The PDK used here is ASAP7 with modified .lib files: the timing, capacitance and power values were changed, while the .lef, .gds and wire RC files are unchanged. All results below are for the modified .lib, and differ from what the original PDK gives.

<file path="src/rtl/mc_pkg.sv">
// Shared types and constants for the multi-cycle controller: FSM states,
// opcode encodings, ALU operation codes and the next-state function.
package mc_pkg;

    typedef enum logic [2:0] {
        S_FETCH  = 3'd0,
        S_DECODE = 3'd1,
        S_EXEC   = 3'd2,
        S_MEM    = 3'd3,
        S_WB     = 3'd4,
        S_HALT   = 3'd5
    } state_e;

    localparam logic [3:0] OP_LOAD  = 4'b0000;
    localparam logic [3:0] OP_STORE = 4'b0001;
    localparam logic [3:0] OP_JUMP  = 4'b0010;
    localparam logic [3:0] OP_BZ    = 4'b0100;
    localparam logic [3:0] OP_ALU   = 4'b1000;
    localparam logic [3:0] OP_WIN   = 4'b1010;
    localparam logic [3:0] OP_HALT  = 4'b1111;

    localparam logic [2:0] ALU_ADD  = 3'd0;
    localparam logic [2:0] ALU_SUB  = 3'd1;
    localparam logic [2:0] ALU_AND  = 3'd2;
    localparam logic [2:0] ALU_OR   = 3'd3;
    localparam logic [2:0] ALU_NOT  = 3'd4;
    localparam logic [2:0] ALU_PASS = 3'd5;

    // memReady only matters in FETCH and MEM; everywhere else it is ignored.
    function automatic state_e next_state(state_e s, logic [3:0] op, logic rdy);
        state_e n;
        n = S_FETCH;
        case (s)
            S_FETCH:  n = rdy ? S_DECODE : S_FETCH;
            S_DECODE: n = (op == OP_HALT) ? S_HALT : S_EXEC;
            S_EXEC: begin
                if (op == OP_LOAD || op == OP_STORE) n = S_MEM;
                else if (op == OP_ALU)               n = S_WB;
                else                                 n = S_FETCH;
            end
            S_MEM: begin
                if (!rdy)               n = S_MEM;
                else if (op == OP_LOAD) n = S_WB;
                else                    n = S_FETCH;
            end
            S_WB:    n = S_FETCH;
            S_HALT:  n = S_HALT;
            default: n = S_FETCH;
        endcase
        return n;
    endfunction

endpackage

</file>
<file path="src/rtl/mc_decoder.sv">
// Combinational strobe decode from FSM state, opcode, zero flag and memReady.
// Moore outputs except pcWrite in BZ (zero) and the FETCH/MEM completion strobes.
module mc_decoder import mc_pkg::*; #(
    parameter int ALUOP_W = 3
) (
    input  state_e             state_i,
    input  logic [3:0]         opcode_i,
    input  logic [ALUOP_W-1:0] func_i,
    input  logic               zero_i,
    input  logic               memReady_i,
    output logic               irWrite_o,
    output logic               pcWrite_o,
    output logic               addrSrc_o,
    output logic               memRead_o,
    output logic               memWrite_o,
    output logic               memToReg_o,
    output logic               writeReg_o,
    output logic               aluSrc_o,
    output logic               pcSrc_o,
    output logic               branchPcSrc_o,
    output logic [ALUOP_W-1:0] aluOp_o,
    output logic               retire_o,
    output logic               illegalOp_o,
    output logic               halted_o,
    output logic               winLoad_o
);

    always_comb begin
        irWrite_o     = 1'b0;
        pcWrite_o     = 1'b0;
        addrSrc_o     = 1'b0;
        memRead_o     = 1'b0;
        memWrite_o    = 1'b0;
        memToReg_o    = 1'b0;
        writeReg_o    = 1'b0;
        aluSrc_o      = 1'b0;
        pcSrc_o       = 1'b0;
        branchPcSrc_o = 1'b0;
        aluOp_o       = ALUOP_W'(ALU_ADD);
        retire_o      = 1'b0;
        illegalOp_o   = 1'b0;
        halted_o      = 1'b0;
        winLoad_o     = 1'b0;
        case (state_i)
            S_FETCH: begin
                // PC+1 through the ALU lands together with the IR load.
                memRead_o = 1'b1;
                irWrite_o = memReady_i;
                pcWrite_o = memReady_i;
            end
            S_EXEC: begin
                case (opcode_i)
                    OP_LOAD, OP_STORE: aluSrc_o = 1'b1;
                    OP_JUMP: begin
                        pcWrite_o = 1'b1;
                        pcSrc_o   = 1'b1;
                        retire_o  = 1'b1;
                    end
                    OP_BZ: begin
                        aluOp_o       = ALUOP_W'(ALU_SUB);
                        branchPcSrc_o = 1'b1;
                        pcWrite_o     = zero_i;
                        retire_o      = 1'b1;
                    end
                    OP_ALU: aluOp_o = func_i;
                    OP_WIN: begin
                        winLoad_o = 1'b1;
                        retire_o  = 1'b1;
                    end
                    default: illegalOp_o = 1'b1;
                endcase
            end
            S_MEM: begin
                addrSrc_o  = 1'b1;
                memRead_o  = (opcode_i == OP_LOAD);
                memWrite_o = (opcode_i == OP_STORE);
                retire_o   = memReady_i && (opcode_i == OP_STORE);
            end
            S_WB: begin
                writeReg_o = 1'b1;
                memToReg_o = (opcode_i == OP_LOAD);
                retire_o   = 1'b1;
            end
            S_HALT:  halted_o = 1'b1;
            default: ;
        endcase
    end

endmodule

</file>
<file path="src/rtl/mc_controller.sv">
// Multi-cycle control unit: state register, register-window pointer and the
// reset gating that keeps every strobe quiet while rst_i is high.
module mc_controller import mc_pkg::*; #(
    parameter int INSTR_W = 16,
    parameter int ALUOP_W = 3,
    parameter int WIN_W   = 2
) (
    input  logic               clk_i,
    input  logic               rst_i,
    input  logic [INSTR_W-1:0] instruction_i,
    input  logic               zero_i,
    input  logic               memReady_i,
    output logic               irWrite_o,
    output logic               pcWrite_o,
    output logic               addrSrc_o,
    output logic               memRead_o,
    output logic               memWrite_o,
    output logic               memToReg_o,
    output logic               writeReg_o,
    output logic               aluSrc_o,
    output logic               pcSrc_o,
    output logic               branchPcSrc_o,
    output logic [ALUOP_W-1:0] aluOp_o,
    output logic [WIN_W-1:0]   outWindow_o,
    output logic               retire_o,
    output logic               illegalOp_o,
    output logic               halted_o
);

    state_e             state_q, state_d;
    logic [WIN_W-1:0]   win_q;
    logic [3:0]         opcode;
    logic               unused_instr;
    logic               d_irWrite, d_pcWrite, d_addrSrc, d_memRead, d_memWrite;
    logic               d_memToReg, d_writeReg, d_aluSrc, d_pcSrc, d_branchPcSrc;
    logic               d_retire, d_illegalOp, d_winLoad;
    logic [ALUOP_W-1:0] d_aluOp;

    assign opcode       = instruction_i[INSTR_W-1 -: 4];
    assign unused_instr = ^instruction_i;
    assign state_d      = next_state(state_q, opcode, memReady_i);

    mc_decoder #(.ALUOP_W(ALUOP_W)) u_dec (
        .state_i       (state_q),
        .opcode_i      (opcode),
        .func_i        (instruction_i[ALUOP_W-1:0]),
        .zero_i        (zero_i),
        .memReady_i    (memReady_i),
        .irWrite_o     (d_irWrite),
        .pcWrite_o     (d_pcWrite),
        .addrSrc_o     (d_addrSrc),
        .memRead_o     (d_memRead),
        .memWrite_o    (d_memWrite),
        .memToReg_o    (d_memToReg),
        .writeReg_o    (d_writeReg),
        .aluSrc_o      (d_aluSrc),
        .pcSrc_o       (d_pcSrc),
        .branchPcSrc_o (d_branchPcSrc),
        .aluOp_o       (d_aluOp),
        .retire_o      (d_retire),
        .illegalOp_o   (d_illegalOp),
        .halted_o      (halted_o),
        .winLoad_o     (d_winLoad)
    );

    // Reset aborts whatever is in flight, so nothing may escape during it.
    assign irWrite_o     = d_irWrite     & ~rst_i;
    assign pcWrite_o     = d_pcWrite     & ~rst_i;
    assign addrSrc_o     = d_addrSrc     & ~rst_i;
    assign memRead_o     = d_memRead     & ~rst_i;
    assign memWrite_o    = d_memWrite    & ~rst_i;
    assign memToReg_o    = d_memToReg    & ~rst_i;
    assign writeReg_o    = d_writeReg    & ~rst_i;
    assign aluSrc_o      = d_aluSrc      & ~rst_i;
    assign pcSrc_o       = d_pcSrc       & ~rst_i;
    assign branchPcSrc_o = d_branchPcSrc & ~rst_i;
    assign retire_o      = d_retire      & ~rst_i;
    assign illegalOp_o   = d_illegalOp   & ~rst_i;
    assign aluOp_o       = rst_i ? '0 : d_aluOp;
    assign outWindow_o   = win_q;

    always_ff @(posedge clk_i) begin
        if (rst_i) begin
            state_q <= S_FETCH;
            win_q   <= '0;
        end else begin
            state_q <= state_d;
            if (d_winLoad) win_q <= instruction_i[WIN_W-1:0];
        end
    end

endmodule

</file>
<file path="config.mk">
export PLATFORM = asap7
export DESIGN_NAME = mc_controller
export DESIGN_NICKNAME = d
export VERILOG_FILES = /design/src/rtl/mc_pkg.sv /design/src/rtl/mc_decoder.sv /design/src/rtl/mc_controller.sv
export SDC_FILE = /design/constraint.sdc
export NUM_CORES = 1
export LEC_CHECK = 0
export ABC_AREA = 1
export BUFFER_PORTS_ARGS = -buffer_cell BUFx4_ASAP7_75t_R
export CORE_MARGIN = 2
export CORE_UTILIZATION = 30
export CORNER = TC
export CTS_CLUSTER_DIAMETER = 8
export DETAILED_ROUTE_END_ITERATION = 10
export GPL_TIMING_DRIVEN = 0
export SETUP_SLACK_MARGIN = 15.0
export SYNTH_ARGS = -nofsm -noshare
export SYNTH_HDL_FRONTEND = slang
export SYNTH_SLANG_ARGS = --single-unit
export TC_NLDM_LIB_FILES = /design/modified/asap7sc7p5t_AO_RVT_TT_nldm_211120.lib /design/modified/asap7sc7p5t_INVBUF_RVT_TT_nldm_220122.lib /design/modified/asap7sc7p5t_OA_RVT_TT_nldm_211120.lib /design/modified/asap7sc7p5t_SIMPLE_RVT_TT_nldm_211120.lib /design/modified/asap7sc7p5t_SEQ_RVT_TT_nldm_220123.lib
export TNS_END_PERCENT = 10
</file>
<file path="constraint.sdc">
# times in ps, capacitances in fF
create_clock -name clk_i -period 188 [get_ports clk_i]
set_input_delay 9.4 -clock clk_i [delete_from_list [all_inputs] [get_ports clk_i]]
set_output_delay 9.4 -clock clk_i [all_outputs]
set_load 2 [all_outputs]
</file>
<file path="asap7_excerpts/config.mk">
# From asap7/config.mk (excerpt)
# A value set with ?= is a default, which the design's own settings replace.
export DONT_USE_CELLS          = *x1p*_ASAP7* *xp*_ASAP7*
export DONT_USE_CELLS          += SDF* ICG*
export IO_PLACER_H             ?= M4
export IO_PLACER_V             ?= M5
export PLACE_DENSITY ?= 0.60
export MIN_ROUTING_LAYER       ?= M2
export MIN_CLK_ROUTING_LAYER   ?= M4
export MAX_ROUTING_LAYER       ?= M7
</file>
<file path="asap7_excerpts/tech.lef">
# From asap7/lef/asap7_tech_1x_201209.lef (excerpt)
LAYER M2
  TYPE ROUTING ;
  DIRECTION HORIZONTAL ;
  WIDTH 0.018 ;
  PITCH 0.045 0.036 ;
END M2
LAYER M3
  TYPE ROUTING ;
  DIRECTION VERTICAL ;
  PITCH 0.036 ;
  WIDTH 0.018 ;
END M3
LAYER M4
  TYPE ROUTING ;
  DIRECTION HORIZONTAL ;
  PITCH 0.048 ;
  WIDTH 0.024 ;
END M4
LAYER M5
  TYPE ROUTING ;
  DIRECTION VERTICAL ;
  PITCH 0.048 ;
  WIDTH 0.024 ;
END M5
LAYER M6
  TYPE ROUTING ;
  DIRECTION HORIZONTAL ;
  PITCH 0.064 ;
  WIDTH 0.032 ;
END M6
LAYER M7
  TYPE ROUTING ;
  DIRECTION VERTICAL ;
  PITCH 0.064 ;
  WIDTH 0.032 ;
  TYPE ROUTING ;
  DIRECTION VERTICAL ;
END M7
# From asap7/lef/asap7sc7p5t_28_R_1x_220121a.lef (excerpt)
SITE asap7sc7p5t
  CLASS CORE ;
  SIZE 0.054 BY 0.270 ;
END asap7sc7p5t
</file>
<file path="asap7_excerpts/setRC.tcl">
# From asap7/setRC.tcl (excerpt)
# Resistance in kohm and capacitance in fF, per um of wire. Final timing uses extracted values instead.
set_layer_rc -layer M2 -resistance 4.62311E-02 -capacitance 1.84542E-01
set_layer_rc -layer M3 -resistance 3.63251E-02 -capacitance 1.53955E-01
set_layer_rc -layer M4 -resistance 2.03083E-02 -capacitance 1.89434E-01
set_layer_rc -layer M5 -resistance 1.93005E-02 -capacitance 1.71593E-01
set_layer_rc -layer M6 -resistance 1.18619E-02 -capacitance 1.76146E-01
set_layer_rc -layer M7 -resistance 1.25311E-02 -capacitance 1.47030E-01
set_wire_rc -signal -resistance 3.23151E-02 -capacitance 1.73323E-01
set_wire_rc -clock -resistance 5.13971E-02 -capacitance 1.44549E-01
</file>
<file path="asap7_excerpts/modified/cells.lib">
/* modified .lib (not the original values) */
/* An excerpt, not the whole library; the values are the modified ones that the flow read. It holds,
   for a selection of cell families, the type with the most total area after synthesis of the first
   run. It also covers part of the worst setup path after synthesis of the first run. Delay tables
   are given for some arcs of that path, cut to the rows and columns near its slews and loads. The
   other tables are samples, cut to their first index points. All files have the units and
   conditions of the first. Everything else is left out. */
/* /design/modified/asap7sc7p5t_AO_RVT_TT_nldm_211120.lib (modified) */
library (asap7sc7p5t_AO_RVT_TT_nldm_211120) {
  delay_model : table_lookup;
  capacitive_load_unit (1,ff);
  leakage_power_unit : "1pW";
  time_unit : "1ps";
  voltage_unit : "1V";
  input_threshold_pct_fall : 50;
  input_threshold_pct_rise : 50;
  nom_voltage : 0.7;
  output_threshold_pct_fall : 50;
  output_threshold_pct_rise : 50;
  slew_lower_threshold_pct_fall : 10;
  slew_lower_threshold_pct_rise : 10;
  slew_upper_threshold_pct_fall : 90;
  slew_upper_threshold_pct_rise : 90;
  lu_table_template (delay_template_7x7_x1) {
    variable_1 : input_net_transition;
    variable_2 : total_output_net_capacitance;
  }
  cell (AOI21x1_ASAP7_75t_R) {
    area : 0.11664;
    leakage_power () {
      value : 132.037;
    }
    pin (Y) {
      direction : output;
      function : "(!A1 * !B) + (!A2 * !B)";
      timing () {
        related_pin : "A1";
        timing_sense : negative_unate;
        timing_type : combinational;
        cell_rise (delay_template_7x7_x1) {
          index_1 ("5, 10");
          index_2 ("0.36, 0.72");
          values ( \
            "5.34559, 6.34529", \
            "6.16155, 7.15176" \
          );
        }
      }
    }
    pin (A1) {
      direction : input;
      capacitance : 1.22377;
    }
    pin (A2) {
      direction : input;
      capacitance : 1.05962;
    }
    pin (B) {
      direction : input;
      capacitance : 1.24781;
    }
  }
}
/* /design/modified/asap7sc7p5t_INVBUF_RVT_TT_nldm_220122.lib (modified) */
library (asap7sc7p5t_INVBUF_RVT_TT_nldm_211120) {
  lu_table_template (delay_template_7x7_x1) {
    variable_1 : input_net_transition;
    variable_2 : total_output_net_capacitance;
  }
  cell (BUFx6f_ASAP7_75t_R) {
    area : 0.1458;
    leakage_power () {
      value : 413.365;
    }
    pin (Y) {
      direction : output;
      function : "A";
      timing () {
        related_pin : "A";
        timing_sense : positive_unate;
        timing_type : combinational;
        cell_rise (delay_template_7x7_x1) {
          index_1 ("5, 10");
          index_2 ("2.88, 5.76");
          values ( \
            "13.0731, 15.2283", \
            "14.6137, 16.7644" \
          );
        }
      }
    }
    pin (A) {
      direction : input;
      capacitance : 1.79228;
    }
  }
  cell (INVx1_ASAP7_75t_R) {
    area : 0.04374;
    leakage_power () {
      value : 69.576;
    }
    pin (Y) {
      direction : output;
      function : "!A";
      timing () {
        related_pin : "A";
        timing_sense : negative_unate;
        timing_type : combinational;
        cell_rise (delay_template_7x7_x1) {
          index_1 ("5, 10, 20");
          index_2 ("0.72, 1.44");
          values ( \
            "6.42365, 9.15236", \
            "8.0904, 10.8028", \
            "10.7817, 14.1998" \
          );
        }
      }
    }
    pin (A) {
      direction : input;
      capacitance : 0.719116;
    }
  }
}
/* /design/modified/asap7sc7p5t_OA_RVT_TT_nldm_211120.lib (modified) */
library (asap7sc7p5t_OA_RVT_TT_nldm_211120) {
  lu_table_template (delay_template_7x7_x1) {
    variable_1 : input_net_transition;
    variable_2 : total_output_net_capacitance;
  }
  cell (OA21x2_ASAP7_75t_R) {
    area : 0.10206;
    leakage_power () {
      value : 284.515;
    }
    pin (Y) {
      direction : output;
      function : "(A1 * B) + (A2 * B)";
      timing () {
        related_pin : "A1";
        timing_sense : positive_unate;
        timing_type : combinational;
        cell_rise (delay_template_7x7_x1) {
          index_1 ("5, 10, 20");
          index_2 ("1.44, 2.88");
          values ( \
            "18.09, 21.2529", \
            "19.3944, 22.5551", \
            "22.2334, 25.3462" \
          );
        }
      }
    }
    pin (A1) {
      direction : input;
      capacitance : 0.75437;
    }
    pin (A2) {
      direction : input;
      capacitance : 0.795452;
    }
    pin (B) {
      direction : input;
      capacitance : 0.778809;
    }
  }
}
/* /design/modified/asap7sc7p5t_SIMPLE_RVT_TT_nldm_211120.lib (modified) */
library (asap7sc7p5t_SIMPLE_RVT_TT_nldm_211120) {
  lu_table_template (delay_template_7x7_x1) {
    variable_1 : input_net_transition;
    variable_2 : total_output_net_capacitance;
  }
  power_lut_template (power_template_7x7_x1) {
    variable_1 : input_transition_time;
    variable_2 : total_output_net_capacitance;
  }
  cell (AND2x2_ASAP7_75t_R) {
    area : 0.08748;
    leakage_power () {
      value : 191.726;
    }
    pin (Y) {
      direction : output;
      function : "(A * B)";
      timing () {
        related_pin : "A";
        timing_sense : positive_unate;
        timing_type : combinational;
        cell_rise (delay_template_7x7_x1) {
          index_1 ("5, 10, 20");
          index_2 ("1.44, 2.88");
          values ( \
            "19.2292, 22.775", \
            "20.4278, 23.963", \
            "22.7123, 26.2414" \
          );
        }
      }
    }
    pin (A) {
      direction : input;
      capacitance : 0.720156;
    }
    pin (B) {
      direction : input;
      capacitance : 0.78422;
    }
  }
  cell (NAND2x1_ASAP7_75t_R) {
    area : 0.08748;
    leakage_power () {
      value : 151.451;
    }
    pin (Y) {
      direction : output;
      function : "(!A) + (!B)";
      internal_power () {
        related_pin : "B";
        rise_power (power_template_7x7_x1) {
          index_1 ("5, 10");
          index_2 ("0.72, 1.44");
          values ( \
            "0.275331, 0.286283", \
            "0.264499, 0.27308" \
          );
        }
      }
    }
    pin (A) {
      direction : input;
      capacitance : 1.02979;
    }
    pin (B) {
      direction : input;
      capacitance : 1.02994;
    }
  }
  cell (NAND2x2_ASAP7_75t_R) {
    area : 0.1458;
    pin (Y) {
      direction : output;
      function : "(!A) + (!B)";
      timing () {
        related_pin : "A";
        timing_sense : negative_unate;
        timing_type : combinational;
        cell_rise (delay_template_7x7_x1) {
          index_1 ("20, 40, 80");
          index_2 ("5.76, 11.52");
          values ( \
            "22.8184, 33.5242", \
            "29.8401, 40.6585", \
            "40.7771, 54.2351" \
          );
        }
      }
      timing () {
        related_pin : "B";
        timing_sense : negative_unate;
        timing_type : combinational;
        cell_rise (delay_template_7x7_x1) {
          index_1 ("10, 20");
          index_2 ("2.88, 5.76, 11.52");
          values ( \
            "12.4115, 17.8768, 28.6622", \
            "15.7349, 21.2053, 31.9437" \
          );
        }
      }
    }
    pin (A) {
      direction : input;
      capacitance : 1.99893;
    }
    pin (B) {
      direction : input;
      capacitance : 2.1211;
    }
  }
  cell (NOR2x1_ASAP7_75t_R) {
    area : 0.08748;
    leakage_power () {
      value : 104.22;
    }
    pin (Y) {
      direction : output;
      function : "(!A * !B)";
      timing () {
        related_pin : "B";
        timing_sense : negative_unate;
        timing_type : combinational;
        cell_fall (delay_template_7x7_x1) {
          index_1 ("5, 10, 20");
          index_2 ("1.44, 2.88");
          values ( \
            "6.55637, 9.70589", \
            "7.61752, 10.8536", \
            "9.79051, 13.1122" \
          );
        }
      }
      internal_power () {
        related_pin : "B";
        rise_power (power_template_7x7_x1) {
          index_1 ("5, 10, 20");
          index_2 ("0.72, 1.44, 2.88");
          values ( \
            "0.248608, 0.253481, 0.256982", \
            "0.240727, 0.248224, 0.250303", \
            "0.235315, 0.23931, 0.243748" \
          );
        }
      }
    }
    pin (A) {
      direction : input;
      capacitance : 1.52207;
    }
    pin (B) {
      direction : input;
      capacitance : 1.54611;
    }
  }
  cell (OR2x2_ASAP7_75t_R) {
    area : 0.08748;
    leakage_power () {
      value : 273.339;
    }
    pin (Y) {
      direction : output;
      function : "(A) + (B)";
      timing () {
        related_pin : "A";
        timing_sense : positive_unate;
        timing_type : combinational;
        cell_rise (delay_template_7x7_x1) {
          index_1 ("20, 40, 80, 160");
          index_2 ("1.44, 2.88");
          values ( \
            "17.9053, 20.4403", \
            "22.3803, 24.9439", \
            "28.5409, 31.1927", \
            "36.992, 39.8653" \
          );
        }
      }
    }
    pin (A) {
      direction : input;
      capacitance : 0.749941;
    }
    pin (B) {
      direction : input;
      capacitance : 0.770731;
    }
  }
}
/* /design/modified/asap7sc7p5t_SEQ_RVT_TT_nldm_220123.lib (modified) */
library (asap7sc7p5t_SEQ_RVT_TT_nldm_220123) {
  lu_table_template (delay_template_7x7) {
    variable_1 : input_net_transition;
    variable_2 : total_output_net_capacitance;
  }
  power_lut_template (passive_power_template_7x1) {
    variable_1 : input_transition_time;
  }
  cell (DFFHQNx1_ASAP7_75t_R) {
    area : 0.2916;
    leakage_power () {
      value : 358.39;
    }
    pin (QN) {
      direction : output;
      function : "IQN";
      timing () {
        related_pin : "CLK";
        timing_sense : non_unate;
        timing_type : rising_edge;
        cell_fall (delay_template_7x7) {
          index_1 ("5, 10");
          index_2 ("2.88, 5.76, 11.52");
          values ( \
            "34.7775, 42.109, 54.2817", \
            "35.803, 43.1348, 55.3044" \
          );
        }
      }
    }
    pin (CLK) {
      direction : input;
      capacitance : 0.626652;
      internal_power () {
        when : "(!D * !QN)";
        fall_power (passive_power_template_7x1) {
          index_1 ("5, 10");
          values ( \
            "0.923878, 0.918352" \
          );
        }
      }
    }
    pin (D) {
      direction : input;
      capacitance : 0.737645;
    }
    ff (IQN,IQNN) {
      clocked_on : "CLK";
      next_state : "!D";
    }
  }
}
</file>
Results with the modified .lib:
Word level (Yosys, flattened, before mapping)

Index checks and enable logic that the tools add are counted.

Bits in registers: 5
Output and inout port bits: 18
Logic and storage cells: 64

Equality and inequality tests: 11
Muxes and demuxes: 31
Bitwise logic cells: 13
Reductions and logical operators: 7

Operators by type and width:

| operator                                             | count |
|---|---|
| two-way mux 3 bit                                    | 7 |
| two-way mux 1 bit                                    | 18 |
| case mux 3 bit (5 select lines)                      | 1 |
| AND 1 bit                                            | 12 |
| equality test 4 bit (second input constant)          | 3 |
| equality test 3 x 2 -> 1 bit (second input constant) | 2 |
| equality test 3 bit (second input constant)          | 2 |
| case mux 1 bit (2 select lines)                      | 3 |
| case mux 3 bit (2 select lines)                      | 1 |
| OR reduction 6 bit                                   | 1 |
| equality test 4 x 1 -> 1 bit (second input constant) | 1 |
| equality test 4 x 2 -> 1 bit (second input constant) | 1 |
| equality test 4 x 3 -> 1 bit (second input constant) | 1 |
| zero test 4 bit                                      | 1 |
| equality test 3 x 1 -> 1 bit (second input constant) | 1 |
| zero test 3 bit                                      | 1 |
| case mux 1 bit (3 select lines)                      | 1 |
| OR reduction 3 bit                                   | 1 |
| OR reduction 2 bit                                   | 1 |
| logical AND 1 bit                                    | 1 |
| logical OR 1 bit                                     | 1 |
| inverter 1 bit                                       | 1 |

Logic depth before layout (Yosys ltp)

Gate-level depths: netlist of the first run.

Word-level depth: 5
Mapped depth: 7
Depth with buffers taken out: 6

Cells and area by module

A second synthesis of the first run with hierarchy kept.

Cell total of the unflattened synthesis: 114
Area total of the unflattened synthesis: 11.591 sq um

By module, submodules not included:

| module        | instances | cells an instance | area each (sq um) | seq. area each (sq um) |
|---|---|---|---|---|
| mc_controller | 1         | 61                | 6.765             | 1.458 |
| mc_decoder    | 1         | 53                | 4.826             | 0.000 |

Worst setup path before layout of the first run

Ideal clock, no wire load.

Path type: reg2out
Start: reg state_q[2]
End: out illegalOp_o
Arrival time: 153.3 ps
Data required time: 178.6 ps
Slack: 25.3 ps
Stages on the path, launching flop included: 6
Buffers on the path: 0
Cells stage by stage: DFFHQNx1 -> NAND2x2 -> NOR2x2 -> NAND2x2 -> OR2x2 -> NOR2x1

Cells in the longest elaborated chain, start to end: 3

RTL lines:

| element                      | line                | RTL |
|---|---|---|
| from (decl)                  | mc_controller.sv:30 | `state_e state_q, state_d;` |
| from (signal assigned)       | mc_controller.sv:87 | `state_q <= state_d;` |
| equality test 3 x 2 -> 1 bit | mc_decoder.sv:44    | `case (state_i)` |
| two-way mux 1 bit            | mc_decoder.sv:44    |  |
| AND 1 bit                    | mc_controller.sv:78 | `assign illegalOp_o = d_illegalOp & ~rst_i;` |
| to (decl)                    | mc_controller.sv:26 | `output logic illegalOp_o,` |

No other way between the ends.

Worst setup path in the final report of the first run

Same ends and word-level chain as after synthesis.

The excerpt's cells in the synthesized netlist of the first run

Instances and area:

| cell             | count | area of all instances (sq um) |
|---|---|---|
| NOR2x1           | 23    | 2.012 |
| DFFHQNx1         | 5     | 1.458 |
| NAND2x1          | 11    | 0.962 |
| AOI21x1          | 8     | 0.933 |
| INVx1            | 14    | 0.612 |
| AND2x2           | 6     | 0.525 |
| NAND2x2          | 3     | 0.437 |
| OR2x2            | 4     | 0.350 |
| BUFx6f           | 2     | 0.292 |
| OA21x2           | 2     | 0.204 |
| other types (11) | 19    | 2.756 |
| all cells        | 97    | 10.541 |

Cell delays on the worst setup path before layout of the first run

Ideal clock, no wire load.

Path type: reg2out
Clock arrival at the launching flip-flop: 0.0 ps

Arcs:

| cell     | pins    | edge in and out | input transition (ps) | load capacitance (fF) | arc delay (ps) |
|---|---|---|---|---|---|
| DFFHQNx1 | CLK->QN | rise->fall      | 0.0                   | 8.96                  | 47.8 |
| NAND2x2  | A->Y    | fall->rise      | 43.1                  | 6.66                  | 32.4 |
| NOR2x2   | B->Y    | rise->fall      | 39.0                  | 5.43                  | 16.7 |
| NAND2x2  | B->Y    | fall->rise      | 19.9                  | 7.66                  | 24.7 |
| OR2x2    | A->Y    | rise->rise      | 42.4                  | 1.55                  | 22.9 |
| NOR2x1   | B->Y    | rise->fall      | 9.3                   | 2.00                  | 8.7 |

Arrival time: 153.3 ps
Data required time: 178.6 ps
Slack: 25.3 ps

Results with the modified .lib:
==> flow_summary_export.csv, run 1 <==
group,metric,value,unit
outcome,status,"complete, but fails checks",
outcome,violations,"negative setup slack",
route,route.detailed.drc,0,
floorplan,initial_core_util,31.9,%
power_and_ir_drop,powerDensity,10400,nW/um^2
route,totalWireLength,251,um
setup_path,crit_type,"flip-flop to output port",
cells_and_area,final_area,15.7,um^2
place,placed_cell_area,14.5,um^2
floorplan,die_h,9.93,um
clocking,root_buffer,"BUFx2",
clocking,clk_pin_slew,13,ps
route,drt-pass1-iter-count,2,
global_routing,track_usage,3.34,%
timing,rsz0062_at_grt,"true",
setup_path,crit_family,"simple AND/OR/NAND/NOR gates",
cells_and_area,final_common_cell,"NOR2x1",
cells_and_area,finish.utilization,47.5,%
synthesis,synth_top_area_share,19.1,%
timing,tightest_slew,67.2,ps
timing,finalClockSkew,0.928,ps
global_routing,grt_max_degree,8,
setup_path,critPathSlowestCell,"DFFHQNx2",
synthesis,syn_inst,97,
power_and_ir_drop,intPower,0.112,mW
cells_and_area,nFillCells,199,
setup_path,crit_required,179,ps
power_and_ir_drop,seqPwrFrac,33.8,%
cells_and_area,drive_above_1_share,51.1,%
place,dp_hpwl,217,um
setup_path,critPathBufInv,1,
floorplan,fp.dieW,9.93,um
global_routing,grt_pass1_vias,900,
timing,final_hold_viol_count,0,
cells_and_area,nNetsFinal,156,
cells_and_area,syn_to_final_growth,49.1,%
power_and_ir_drop,p_leak,19.8,nW
worst_hold_path,hold_path_startpoint,"rst_i",
setup_path,r2r_cells,6,
timing,finalMaxSlewViolations,0,
synthesis,yosysTopAreaCell,"NOR2x1",
setup_path,crit_chain,"NAND2x2, NOR2x2, NAND2x2, OR2x2, NOR2x1, BUFx4f",
place,io_buffers,27,
synthesis,synth_cell_types,21,
setup_path,critPathCaptureType,"output port",
route,num_vias,874,
place,gp_congestion,0.493,
timing,fin_crit,203,ps
synthesis,synth_area_leaders,"NOR2x1 (19%), DFFHQNx1 (14%), NAND2x1 (9.1%)",
timing,relSlewSlack,79.0,%
clocking,cts_tree,"done",
setup_path,reg2reg_slack,38,ps
route,routedWlPerCell,1.42,um
power_and_ir_drop,pwr-share-clk,25.8,%
run,drv_cap,0,
synthesis,synth_nets,117,
power_and_ir_drop,switchingPower,0.0508,mW
clocking,cts.htree.levels,1,
timing,fmax,4930,MHz
synthesis,synth_area,10.5,um^2
clocking,cts_buffer_depth,2,
timing,fin_tns_setup,-105,ps
synthesis,ys_warn_count,1,
setup_path,worstReg2RegEnd,"outWindow_o[0]",
setup_path,rr_startpoint,"state_q[1]",
clocking,ctsHoldBuffers,0,
clocking,clkLatencyLatePin,33,ps
floorplan,core,33.1,um^2
power_and_ir_drop,pwr-share-comb,40.4,%
setup_path,worst_path_largest_cell_delay,51,ps
route,drtIter0Drc,6,
global_routing,grt_overflow,0,
global_routing,grt_first_pass_wirelength,423,um
timing,setup_viol,11,
power_and_ir_drop,swShare,31.2,%
worst_hold_path,min_path_cells,3,
route,via_per_inst,4.94,
timing,fin_ws,-14.8,ps
cells_and_area,final_cell_mix,"NOR2x1 (23), BUFx4 (19), INVx1 (14)",
clocking,cts.sinks,5,
route,ant_nets,0,
floorplan,boundaryPins,38,
cells_and_area,n_antenna_cell,0,
synthesis,ys_ff_latch,5,
synthesis,avgSynthCellArea,0.109,um^2
worst_hold_path,min_delay_worst_endpoint,"outWindow_o[0]",
power_and_ir_drop,max-vdd-ir-drop,6.07,mV
setup_path,critPathLaunchType,"flip-flop",
setup_path,cp.arrival,193,ps
setup_path,worst_path_most_repeated_cell,"NAND2x2",
timing,period_share,108,%
floorplan,die_area,98.5,um^2
worst_hold_path,hold_path_class,"input port to flip-flop",
clocking,cts_buffers,3,
setup_path,worstPathMaxFanout,6,
power_and_ir_drop,finalPower,0.163,mW
synthesis,synth_seq_area_share,13.8,%
floorplan,rows,21,
-- per-stage QoR --
step,setup slack (ps),std cells,hold WS [ps]
2_1_floorplan,25.3,97,21.2
3_3_place_gp,-5.25,166,45.1
3_5_place_dp,-6.32,166,45.2
4_1_cts,-15.4,176,10.1
5_1_grt,-22.7,177,10.1
6_report,-14.8,177,10.4
-- layout make-up --
class	instances	area, um^2	area share [%]
multi-input combinational	74	8.09	51.5
timing repair buffer	34	3.57	22.7
sequential	5	1.49	9.46
tap	42	1.22	7.79
inverter	16	0.787	5.01
buffer	2	0.292	1.86
clock buffer	3	0.219	1.39
clock inverter	1	0.0437	0.278
-- power by group through the flow --
| stage | sequential [mW] | clock [mW] | combinational [mW] |
|---|---|---|---|
| after floorplan | 0.0565 | 0 | 0.0404 |
| after global placement | 0.0566 | 0 | 0.0581 |
| after detailed placement | 0.0566 | 0 | 0.0583 |
| after CTS | 0.0551 | 0.0425 | 0.0661 |
| after global routing | 0.0551 | 0.0438 | 0.0684 |
| final | 0.0551 | 0.0420 | 0.0658 |
-- cell families after synthesis --
kind of cell	count (synthesis)	synth area share (%)
AND/OR/NAND/NOR	56	53.8
buffers and inverters	18	10.1
flip-flops	5	13.8
AO/OA/AOI/OAI	18	22.3
-- worst reg2reg max path, stage delays in order (launching register included) --
cell and delay, ps:
DFFHQNx2 42, INVx5 16, NAND3x2 14, BUFx3 24
BUFx3 19, OA21x2 22, NOR2x1 7
-- flip-flops by register name, summed over array words and instances (netlist names) --
name	cells
state_q	3
outWindow_o	2
-- worst max path at each step --
stage | start | end | slack [ps] | cells after the start
after global routing | state_q[2] | illegalOp_o | -23 | 6
after global placement | state_q[2] | illegalOp_o | -5 | 6
after floorplan | state_q[2] | illegalOp_o | 25 | 5
after CTS | state_q[2] | illegalOp_o | -15 | 6
after detailed placement | state_q[2] | illegalOp_o | -6 | 6
final | state_q[2] | illegalOp_o | -15 | 6
-- metal layers --
layer / wire length [um] / part of all wire, % / up-vias / GRT usage, %
M1: - / - / 375 / -
M2: 92 / 37 / 443 / 6.52
M3: 115 / 46 / 36 / 6.15
M4: 24 / 9.6 / 20 / 2.09
M5: 19 / 7.6 / 0 / 1.71
M6: 0 / 0 / 0 / 0
M7: 0 / 0 / - / 0
-- timing repair --
item                                    in CTS  in global routing
resized for setup                           16                  0
setup buffers                                6                  1
endpoints found under the setup margin      15                 15
endpoints found under the hold margin        0                  0
pin swaps                                    4                  1
-- Yosys cell counts --
cell type / number
INVx2: 1
DFFHQNx1: 5
OR2x2: 4
AND2x4: 1
NAND2x1: 11
OA21x2: 2
NOR2x2: 2
AO21x2: 1
NAND2x2: 3
INVx5: 1
NAND3x2: 1
AO31x2: 3
AO21x1: 3
AOI22x1: 1
NOR3x1: 3
BUFx6f: 2
AND2x2: 6
AND3x1: 2
INVx1: 14
AOI21x1: 8
NOR2x1: 23
Power figures use the tool's default switching activity.
==> run 2: changes to the inputs <==
--- a/config.mk
+++ b/config.mk
@@ -7,8 +7,9 @@
 export LEC_CHECK = 0
 export ABC_AREA = 1
 export BUFFER_PORTS_ARGS = -buffer_cell BUFx4_ASAP7_75t_R
+export CAP_MARGIN = 20
 export CORE_MARGIN = 2
-export CORE_UTILIZATION = 30
+export CORE_UTILIZATION = 35
 export CORNER = TC
 export CTS_CLUSTER_DIAMETER = 8
 export DETAILED_ROUTE_END_ITERATION = 10
==> constraint.sdc (replaced) <==
# times in ps, capacitances in fF
create_clock -name clk_i -period 240 [get_ports clk_i]
set_input_delay 12 -clock clk_i [delete_from_list [all_inputs] [get_ports clk_i]]
set_output_delay 12 -clock clk_i [all_outputs]
set_load 2 [all_outputs]
Results with the modified .lib:
==> run 2 against run 1 <==
The run now ends clean. Routed wire length shrank 9.2%. Cell area down 6.0%. Final cell count decreased by 5.6%. Sequential share of layout area grew 0.51 points. Global-route usage decreased by 0.11 points. Sequential cell count did not move. Sequential power shrank 21%. Clock-buffer cell count unchanged. Non-clock buffer count decreased by 6. Hold slack gained 2.7 ps. Core utilization up 5.8 points. Largest cell class unchanged.
==> flow_summary_export.csv, run 2 (same netlist as run 1, synthesis figures left out) <==
group,metric,value,unit
clocking,cts_buffer_depth,2,
timing,fmax,4470,MHz
cells_and_area,largest_reg_flops,3,
timing,rsz0062_at_grt,"true",
run,drv_cap,0,
floorplan,initial_core_util,38.1,%
clocking,cts_buffers,3,
route,drt-pass1-iter-count,2,
clocking,cts.sinks,5,
cells_and_area,regMostFlops,"state_q",
setup_path,r2r_cells,5,
place,dp_hpwl,214,um
timing,fin_ws,16.5,ps
floorplan,die_area,90.0,um^2
timing,hold_ws,13.1,ps
cells_and_area,drive_above_1_share,45.7,%
cells_and_area,final_common_cell,"BUFx4",
floorplan,boundaryPins,38,
cells_and_area,instances_no_fill,167,
global_routing,grt_first_pass_wirelength,377,um
cells_and_area,final_area,14.8,um^2
setup_path,reg2reg_slack,104,ps
timing,setup_viol,0,
timing,relSlewSlack,79.0,%
place,io_buffers,27,
setup_path,critPathCaptureType,"output port",
cells_and_area,final_cell_mix,"BUFx4 (27), NOR2x1 (23), INVx1 (15)",
place,dp_cells,162,
timing,finalClockSkew,1.24,ps
route,drtIter0Drc,6,
worst_hold_path,hold_path_startpoint,"rst_i",
clocking,cts.htree.levels,1,
power_and_ir_drop,max-vdd-ir-drop,4.55,mV
cells_and_area,finish.utilization,53.3,%
timing,fin_crit,224,ps
clocking,clkLatencyLatePin,33,ps
global_routing,grt_pass1_vias,851,
route,ant_nets,0,
worst_hold_path,hold_path_class,"input port to flip-flop",
setup_path,worstPathMaxFanout,5,
cells_and_area,n_antenna_cell,0,
power_and_ir_drop,finalPower,0.122,mW
route,route.detailed.drc,0,
setup_path,cp.arrival,212,ps
floorplan,rows,19,
timing,period_share,93.1,%
global_routing,grt_max_degree,8,
place,dp_slack,42.6,ps
route,routedWlPerCell,1.37,um
power_and_ir_drop,p_leak,17.8,nW
timing,fin_tns_setup,0,ps
clocking,root_buffer,"BUFx2",
global_routing,track_usage,3.23,%
floorplan,core,27.7,um^2
route,num_vias,835,
cells_and_area,syn_to_final_growth,40.1,%
setup_path,crit_required,228,ps
global_routing,grt_overflow,0,
worst_hold_path,min_delay_worst_endpoint,"outWindow_o[1]",
outcome,status,"finished clean",
timing,tightest_slew,67.3,ps
setup_path,worstReg2RegEnd,"state_q[0]",
floorplan,fp.dieW,9.49,um
worst_hold_path,min_path_cells,3,
clocking,cts_tree,"done",
setup_path,rr_startpoint,"state_q[1]",
timing,finalMaxSlewViolations,0,
setup_path,crit_type,"flip-flop to output port",
floorplan,die_h,9.49,um
timing,final_hold_viol_count,0,
clocking,clk_pin_slew,12,ps
place,gp_congestion,0.498,
cells_and_area,nNetsFinal,150,
route,totalWireLength,228,um
setup_path,critPathLaunchType,"flip-flop",
place,placed_cell_area,14.4,um^2
route,via_per_inst,5.00,
power_and_ir_drop,powerDensity,8280,nW/um^2
## run 2: layout make-up
class / instances / area (um^2)
Buffer: 2 / 0.292
Clock buffer: 3 / 0.219
Clock inverter: 1 / 0.0437
Fill cell: 167 / 12.9
Inverter: 16 / 0.773
Multi-Input combinational cell: 74 / 8.02
Sequential cell: 5 / 1.47
Tap cell: 38 / 1.11
Timing Repair Buffer: 28 / 2.84
## run 2: worst max-delay path by stage
stage                     from  slack, ps          end
floorplan           state_q[2]         75  illegalOp_o
global placement    state_q[2]         44  illegalOp_o
detailed placement  state_q[2]         43  illegalOp_o
CTS                 state_q[2]         15   memToReg_o
global route        state_q[1]         11   memWrite_o
finish              state_q[1]         16   memWrite_o
## run 2: critical path, cell delays in order, from the launching register on
cell and delay, ps:
DFFHQNx1 48, INVx5 18, NAND2x1 25, NOR2x1 18, AND2x2 26, AND2x4 19, BUFx4 23
## run 2: power by group
group	internal, mW	total (mW)	leakage (nW)	switching (mW)
Combinational	0.0221	0.0464	15.8	0.0242
Clock	0.0201	0.0325	0.241	0.0124
Sequential	0.0420	0.0434	1.81	0.00140
## run 2: timing repair
action,CTS,global route
hold buffers,0,0
setup buffers,1,0
setup endpoints to repair,2,6
pin swaps,1,0
resized for setup,0,1
## run 2: routing by layer
metal  routed length (um)  vias up  global-route usage, %
M6                      0        0                      0
M2                     77      401                   5.99
M3                    114       40                   6.72
M4                     17       30                   1.45
M1                      -      364                      -
M7                      0        -                      0
M5                     18        0                   1.51
==> run 3: changes to the inputs <==
--- a/config.mk
+++ b/config.mk
@@ -9,11 +9,12 @@
 export BUFFER_PORTS_ARGS = -buffer_cell BUFx4_ASAP7_75t_R
 export CAP_MARGIN = 20
 export CORE_MARGIN = 2
-export CORE_UTILIZATION = 35
+export CORE_UTILIZATION = 45
 export CORNER = TC
 export CTS_CLUSTER_DIAMETER = 8
 export DETAILED_ROUTE_END_ITERATION = 10
 export GPL_TIMING_DRIVEN = 0
+export PLACE_DENSITY = 0.77
 export SETUP_SLACK_MARGIN = 15.0
 export SYNTH_ARGS = -nofsm -noshare
 export SYNTH_HDL_FRONTEND = slang
==> constraint.sdc (replaced) <==
# times in ps, capacitances in fF
create_clock -name clk_i -period 270 [get_ports clk_i]
set_input_delay 13.5 -clock clk_i [delete_from_list [all_inputs] [get_ports clk_i]]
set_output_delay 13.5 -clock clk_i [all_outputs]
set_load 2 [all_outputs]
Results with the modified .lib:
==> run 3 against run 2 <==
Sequential power fell by 11%. Non-clock buffer count down 1. Hold slack better by 2.1 ps. Clock skew increased by 0.69 ps. Core utilization grew 13 points. First-iteration DRC count decreased by 67%. Critical path type unchanged. Largest power group unchanged. Highest routed layer unchanged.
==> flow_summary_export.csv, run 3 (same netlist as run 1, synthesis figures left out) <==
group,metric,value,unit
setup_path,crit_family,"simple AND/OR/NAND/NOR gates",
setup_path,critPathSlowestCell,"DFFHQNx1",
place,io_buffers,27,
cells_and_area,n_antenna_cell,0,
cells_and_area,final_area,14.6,um^2
setup_path,worst_path_most_repeated_cell,"NAND2x2",
setup_path,critPathBufInv,1,
floorplan,fp.dieW,8.84,um
timing,period_share,86.5,%
cells_and_area,final_cell_mix,"BUFx4 (27), NOR2x1 (23), INVx1 (15)",
cells_and_area,drive_above_1_share,44.5,%
floorplan,core,21.8,um^2
route,totalWireLength,224,um
setup_path,crit_chain,"NAND2x2, NOR2x2, NAND2x2, OR2x2, NOR2x1, BUFx4",
clocking,cts_setup_buffers,0,
setup_path,cp.arrival,220,ps
power_and_ir_drop,powerDensity,7440,nW/um^2
timing,hold_ws,15.2,ps
route,via_per_inst,5.04,
global_routing,grt_max_degree,8,
route,route.detailed.drc,0,
route,drtIter0Drc,2,
place,dp_slack,73.3,ps
floorplan,die_area,78.1,um^2
cells_and_area,syn_to_final_growth,38.0,%
clocking,root_buffer,"BUFx2",
power_and_ir_drop,seqPwrFrac,35.5,%
run,drv_cap,0,
clocking,cts_resized,0,
timing,final_hold_viol_count,0,
power_and_ir_drop,switchingPower,0.0342,mW
route,num_vias,817,
setup_path,worst_path_largest_cell_delay,52,ps
timing,fin_ws,36.6,ps
worst_hold_path,hold_path_class,"input port to flip-flop",
floorplan,die_h,8.84,um
timing,finalClockSkew,1.93,ps
place,dp_hpwl,209,um
clocking,cts_buffer_depth,2,
route,ant_nets,0,
clocking,ctsHoldBuffers,0,
global_routing,grt_first_pass_wirelength,370,um
place,dp_cells,158,
place,gp_congestion,0.503,
timing,fin_crit,233,ps
cells_and_area,finish.utilization,66.7,%
route,drt-pass1-iter-count,2,
clocking,cts_tree,"done",
cells_and_area,regMostFlops,"state_q",
cells_and_area,final_common_cell,"BUFx4",
timing,rsz0062_at_grt,"false",
clocking,clkLatencyLatePin,34,ps
floorplan,initial_core_util,48.3,%
floorplan,rows,17,
global_routing,grt_pass1_vias,809,
cells_and_area,nNetsFinal,149,
outcome,status,"finished clean",
power_and_ir_drop,pwr-share-comb,37.3,%
timing,tightest_slew,64.8,ps
timing,relSlewSlack,79.7,%
timing,fmax,4280,MHz
power_and_ir_drop,p_leak,17.6,nW
global_routing,grt_overflow,0,
setup_path,critPathCaptureType,"output port",
cells_and_area,largest_reg_flops,3,
power_and_ir_drop,swShare,31.6,%
power_and_ir_drop,pwr-share-clk,27.2,%
place,placed_cell_area,14.3,um^2
timing,fin_tns_setup,0,ps
setup_path,crit_required,257,ps
setup_path,crit_type,"flip-flop to output port",
route,routedWlPerCell,1.38,um
cells_and_area,instances_no_fill,162,
clocking,cts_buffers,3,
global_routing,track_usage,3.73,%
power_and_ir_drop,finalPower,0.108,mW
clocking,cts.htree.levels,1,
floorplan,boundaryPins,38,
timing,finalMaxSlewViolations,0,
clocking,clk_pin_slew,13,ps
timing,setup_viol,0,
power_and_ir_drop,max-vdd-ir-drop,3.11,mV
clocking,cts.sinks,5,
power_and_ir_drop,intPower,0.0740,mW
setup_path,critPathLaunchType,"flip-flop",
setup_path,worstPathMaxFanout,6,
run 3: cell count changes in the layout (fill, tap and decap cells not counted):
cell / before / now
BUFx3: 1 / 0
DFFHQNx1: 4 / 5
DFFHQNx2: 1 / 0
run 3: path summary, 6_finish.rpt:
kind,startpoint,end,slack [ps],depth (start not counted)
max,state_q[2],illegalOp_o,37,6
min,rst_i,outWindow_o[1],15,3
max reg2reg,state_q[2],outWindow_o[0],133,4
min reg2reg,outWindow_o[1],outWindow_o[1],45,2
run 3: power by group through the flow:
stage                     combinational (mW)  clock, mW  sequential, mW
final                                 0.0403     0.0294          0.0385
after global placement                0.0403          0          0.0394
after floorplan                       0.0281          0          0.0393
after CTS                             0.0406     0.0296          0.0385
after detailed placement              0.0406          0          0.0394
after global routing                  0.0418     0.0309          0.0384
run 3: tightest hold or removal path, cell delays in order:
cell and delay (ps):
BUFx4 21, AO31x2 15, NOR2x1 6
run 3: layout make-up:
cell class                 count  area (um^2)
buffer                         2        0.292
multi-input combinational     74         8.02
clock buffer                   3        0.219
sequential                     5         1.46
inverter                      16        0.773
tap                           34        0.991
fill                         153         7.26
timing repair buffer          27         2.76
clock inverter                 1       0.0437
run 3: per-layer routing:
layer | up-vias | wire [um] | GRT usage, %
M7 | - | 0 | 0
M6 | 0 | 0 | 0
M5 | 0 | 22 | 2.55
M4 | 17 | 19 | 1.47
M3 | 40 | 97 | 7.20
M2 | 399 | 84 | 7.02
M1 | 361 | - | -
